**config.mk**
```make
export PLATFORM = asap7
export DESIGN_NAME = image_serializer
export DESIGN_NICKNAME = d
export VERILOG_FILES = /design/src/rtl/image_serializer.sv
export SDC_FILE = /design/constraint.sdc
export NUM_CORES = 2
export LEC_CHECK = 0
export ABC_AREA = 0
export ABC_CLOCK_PERIOD_IN_PS = 2890
export BUFFER_PORTS_ARGS = -buffer_cell BUFx4_ASAP7_75t_R
export CORE_UTILIZATION = 25
export CORNER = TC
export DETAILED_ROUTE_END_ITERATION = 10
export GPL_ROUTABILITY_DRIVEN = 0
export SYNTH_ARGS = -nofsm -noshare
export SYNTH_HDL_FRONTEND = slang
export SYNTH_SLANG_ARGS = --single-unit
```
**constraint.sdc**
```tcl
# times in ps, capacitances in fF
create_clock -name clk -period 2890 [get_ports clk]
set_input_delay 433.5 -clock clk [delete_from_list [all_inputs] [get_ports clk]]
set_output_delay 433.5 -clock clk [all_outputs]
set_load 1 [all_outputs]
```
**src/rtl/image_serializer.sv**
```systemverilog
// Snapshots a packed binarized image on start and streams it out LSB byte first
// over a valid/ready handshake; byte k is img_in[k*BYTE_W +: BYTE_W].
module image_serializer #(
  parameter int unsigned TOTAL_BITS = 904,
  parameter int unsigned BYTE_W     = 8
) (
  input  logic                  clk,
  input  logic                  rst,
  input  logic                  start,
  input  logic                  abort,
  input  logic [TOTAL_BITS-1:0] img_in,
  output logic [BYTE_W-1:0]     data_out,
  output logic                  data_valid,
  input  logic                  data_ready,
  output logic                  last,
  output logic [9:0]            read_addr,
  output logic                  busy,
  output logic                  done
);

  localparam int unsigned NUM_BYTES = (TOTAL_BITS + BYTE_W - 1) / BYTE_W;
  localparam int unsigned PAD_W     = NUM_BYTES * BYTE_W;

  localparam logic [1:0] StIdle = 2'd0;
  localparam logic [1:0] StSend = 2'd1;
  localparam logic [1:0] StDone = 2'd2;

  logic [1:0]            state_q, state_d;
  logic [6:0]            idx_q, idx_d;
  logic [TOTAL_BITS-1:0] snap_q, snap_d;
  logic [PAD_W-1:0]      snap_pad;
  logic                  is_last_idx;

  assign is_last_idx = (idx_q == 7'(NUM_BYTES - 1));

  // Zero-extend so a partial final byte reads 0 above TOTAL_BITS-1.
  always_comb begin
    snap_pad                 = '0;
    snap_pad[TOTAL_BITS-1:0] = snap_q;
  end

  always_comb begin
    state_d = state_q;
    idx_d   = idx_q;
    snap_d  = snap_q;
    if (abort) begin
      state_d = StIdle;
      idx_d   = '0;
    end else begin
      case (state_q)
        StIdle: begin
          if (start) begin
            snap_d  = img_in;
            idx_d   = '0;
            state_d = StSend;
          end
        end
        StSend: begin
          if (data_ready) begin
            if (is_last_idx) begin
              state_d = StDone;
              idx_d   = '0;
            end else begin
              idx_d = idx_q + 7'd1;
            end
          end
        end
        StDone: begin
          state_d = StIdle;
        end
        default: begin
          state_d = StIdle;
          idx_d   = '0;
        end
      endcase
    end
  end

  always_ff @(posedge clk or posedge rst) begin
    if (rst) begin
      state_q <= StIdle;
      idx_q   <= '0;
      snap_q  <= '0;
    end else begin
      state_q <= state_d;
      idx_q   <= idx_d;
      snap_q  <= snap_d;
    end
  end

  // Outputs decode purely from registers so async reset clears them at once.
  always_comb begin
    data_valid = (state_q == StSend);
    busy       = (state_q == StSend);
    done       = (state_q == StDone);
    last       = data_valid && is_last_idx;
    read_addr  = 10'(idx_q) * 10'(BYTE_W);
    data_out   = data_valid ? snap_pad[idx_q*BYTE_W +: BYTE_W] : '0;
  end

`ifndef SYNTHESIS
  assert property (@(posedge clk) disable iff (rst)
    (state_q == StSend) |-> (idx_q < 7'(NUM_BYTES)));
  assert property (@(posedge clk) disable iff (rst)
    (state_q != StSend) |-> !data_valid);
`endif

endmodule
```
# == Yosys cells after proc, flatten, opt, wreduce, memory -nomap -nowiden ==
# Cells that the tools add are included.
# classes
mux,11
n_reduce_logical,5
eq_ne,7
n_shift,1
bitwise_logic,1
n_addsub,1
# ops
operator,n
indexed part select 904 x 11 -> 8 bit,1
two-way mux 7 bit,4
one-hot mux 7 bit (3 select lines),1
AND reduction 3 bit,3
two-way mux 2 bit,4
two-way mux 8 bit,1
"adder 7 x 1 -> 7 bit, second input constant",1
"equality test 7 bit, second input constant",1
"!= test 3 bit, second input constant",2
one-hot mux 2 bit (2 select lines),1
"!= test 3 x 2 -> 1 bit, second input constant",1
"equality test 2 x 1 -> 1 bit, second input constant",1
"equality test 2 bit, second input constant",1
zero test 2 bit,1
"!= test 2 bit, second input constant",1
logical AND 1 bit,1
inverter 1 bit,1
# totals
in_bits,909
regBits,913

# == Logic depth before layout (Yosys ltp) ==
# logic_depth
ltp_word,5
depth_mapped,10

# == Worst setup path after synthesis ==
# No wires, ideal clock.
# synth_timing
path_type,register to output
start,register idx_q[1]
end,output data_out[2]
path_slack_ps,2124.1
n_path_buf,2
t_required_ps,2456.5
stages_incl_launch_ff,9
arrival_ps,332.4
path_cell_list,DFFASRHQNx1 BUFx12f BUFx12f OA211x2 OR3x1 OA211x2 OA211x2 OR4x1 OA211x2
# synth_via
elab_chain_cells,2
# synth_rtl
item,line_no,rtl
start: declaration,29,"logic [6:0] idx_q, idx_d;"
start signal: assignment,86,idx_q <= idx_d;
indexed part select 904 x 11 -> 8 bit,98,data_out = data_valid ? snap_pad[idx_q*BYTE_W +: BYTE_W] : '0;
two-way mux 8 bit,98,
end: declaration,12,"output logic [BYTE_W-1:0] data_out,"
# Every way passes these cells.

# == Final worst setup path ==
# layout_timing
start,register idx_q[1]
end,output data_out[6]
# Same word-level chain as after synthesis.

==> run_results.csv <==
group,metric,value,unit
global_routing,grt.total_usage,9.40,%
global_routing,grt_pass1_wl,32.7,mm
synth,yosysUniqueCellTypes,39,
cells_and_area,final_nets,6973,
cells_and_area,post-route-cell-area,843,µm²
global_routing,grt_pass1_vias,44500,
floorplanning,initial_core_util,25.1,%
synth,synth_comb_area_leader,"compound AO/OA/AOI/OAI gates",
synth,synth_fa_ha_area_share,0,%
sta,post-route-period-util,43.1,%
clock_tree,postCtsSetupRepairBufs,0,
clock_tree,clk_pin_slew,20,ps
synth,synthMostInstantiatedCell,"NAND2x1",
synth,synth_compound_area_share,25.0,%
floorplanning,dieArea,0.00294,mm²
sta,holdWs,68.9,ps
floorplanning,fp-row-count,193,
placement,dp_hpwl,17.6,mm
cells_and_area,final_core_util,31.0,%
synth,synth_commonest_cells,"1,079 x NAND2x1, 944 x OA21x2, 913 x DFFASRHQNx1, 322 x BUFx2, 226 x OA211x2",
cells_and_area,area_delta_synth_final,23.6,%
synth,synth_area,681,µm²
placement,io_buffers,927,
outcome,violations,"slew limit",
route,drt_wl_total,23.9,mm
synth,yosys.area.top_type,"DFFASRHQNx1",
route,avgViaCountPerCell,7.80,
worst_setup_path,criticalPathCategory,"reg2out",
floorplanning,die_h,54.2,µm
sta,hold_viol,0,
synth,yosysSeqAreaShare,50.8,%
power_and_ir_drop,ir_drop,0.000541,V
synth,netlist_instances,4485,
sta,fin_skew,9.91,ps
synth,synth_flop_cell,"DFFASRHQNx1",
clock_tree,tritoncts,"built",
min_path,hp-class,"reg2reg",
route,num_vias,52200,
clock_tree,ctsRootBufferMaster,"BUFx16f",
route,wire_per_inst,3.58,µm
sta,period_minus_slack,1246,ps
power_and_ir_drop,leakagePower,615,nW
route,postRouteAntennaNets,0,
synth,yosys.area_share.simple,18.4,%
synth,yosys_register_bits,913,
sta,slew-limit-headroom,-25.0,%
job,drv_cap,0,
sta,finalSetupTns,0,ps
floorplanning,fp.dieW,54.2,µm
clock_tree,post_cts_resized,0,
sta,max_freq,0.803,GHz
synth,yosysWarningCount,1,
outcome,status,"finished with violations",
worst_setup_path,worstSetupStartpointType,"flop",
synth,synthTopCellsByArea,"DFFASRHQNx1 51%, OA21x2 14%, NAND2x1 14%",
sta,rsz0062_at_grt,"no",
worst_setup_path,cp.required,2457,ps
global_routing,grt.overflow.total,0,
synth,async_reset_ff_share,100,%
route,first_iter_violations,1472,
worst_setup_path,worstSetupEndpointType,"output pin",
sta,finalSetupViolCount,0,
clock_tree,clock_sinks,913,
sta,slew_viol_final,207,
global_routing,grt_max_degree,178,
clock_tree,h-tree-depth,2,
synth,synth-xor-area-share,0.0706,%
worst_setup_path,crit_fanout,93,
power_and_ir_drop,power.density,1300,mW/mm²
placement,placed_area,809,µm²
route,first_pass_iters,4,
clock_tree,cts_hold_buf,0,
cells_and_area,layout-drive-gt1-share,40.2,%
route,drc,0,
worst_setup_path,rrSetupSlack,2193,ps
worst_setup_path,crit_arrival,812,ps
synth,yosys.area.top_type_share,50.8,%
clock_tree,cts_buffer_depth,3,
cells_and_area,antenna_cells,0,
floorplanning,coreArea,0.00272,mm²
sta,worst_slew_pin_slew,400,ps
synth,synth.avg_cell_area,0.152,µm²
clock_tree,cts_buffers,55,
clock_tree,insertion_delay,99,ps
floorplanning,pin_count,931,
## stage by stage
step / cells / power, W / worst slack, ps
global placement: 6582 / 0.000737 / 1837
detailed placement: 6582 / 0.000737 / 1839
finish: 6691 / 0.00109 / 1644
floorplan: 5399 / 0.000682 / 1180
global route: 6691 / 0.00112 / 1663
CTS: 6685 / 0.00110 / 1718
## critical path: stages (launching register included)
cell and delay (ps):
DFFASRHQNx1 65, BUFx6f 38, BUFx10 86, BUFx24 44, OA211x2 78, OR3x1 44, AO33x2 50, AOI211x1 38
OAI21x1 20, OA211x2 45, BUFx4 29
## state kept, by name (all words and copies together), names as in the netlist
register and count:
snap_pad 904, idx_q 7, state_q 2
## power by group
| part | total [W] | switching, W | leakage [nW] | internal [W] |
|---|---|---|---|---|
| Combinational | 0.000264 | 0.000109 | 395 | 0.000154 |
| Clock | 0.000362 | 0.000151 | 46.5 | 0.000210 |
| Sequential | 0.000470 | 0.0000498 | 173 | 0.000420 |
## cell type report
type / count / area [µm²]
Tap cell: 581 / 16.9
Multi-Input combinational cell: 2991 / 296
Clock buffer: 71 / 26.3
Inverter: 199 / 8.95
Sequential cell: 913 / 346
Timing Repair Buffer: 988 / 104
Clock inverter: 32 / 4.93
Fill cell: 12000 / 1880
Tie cell: 916 / 40.1
## layer usage
layer / global-route usage [%] / vias to the layer above / routed length, µm
M1: - / 17500 / -
M2: 21.3 / 30100 / 8580
M3: 17.6 / 3951 / 10800
M4: 4.46 / 686 / 3270
M5: 3.06 / 6 / 1250
M6: 0 / 0 / 0
M7: 0 / - / 0
## cells in the final DEF, fill, tap and decap left out, types with 15 or more instances in the layout
cell,instances
NAND2x1,1079
OA21x2,944
BUFx4,927
DFFASRHQNx1,913
TIEHIx1,913
OA211x2,226
INVx1,194
AO21x1,152
AND2x2,117
AO221x1,111
OR3x1,88
AND3x1,70
BUFx24,57
OAI21x1,49
OR2x2,41
BUFx3,34
AO22x1,23
OR4x1,20
BUFx6f,15
## cell families after synthesis
kind of cell,count (synthesis)
compound gates,1564
simple gates,1424
flops,913
buf+inv,579
xor+xnor,3
other cells,2
## path summary, 6_finish.rpt
kind / start / end / cells after the start
max: idx_q[1] / data_out[6] / 10
min: snap_pad[713] / snap_pad[713] / 2
max reg2reg: state_q[0] / snap_pad[363] / 7
min reg2reg: snap_pad[713] / snap_pad[713] / 2
max in group asynchronous: rst / snap_pad[252] / 4
min in group asynchronous: rst / snap_pad[537] / 2
No activity file was read; power rests on OpenSTA's default activity.
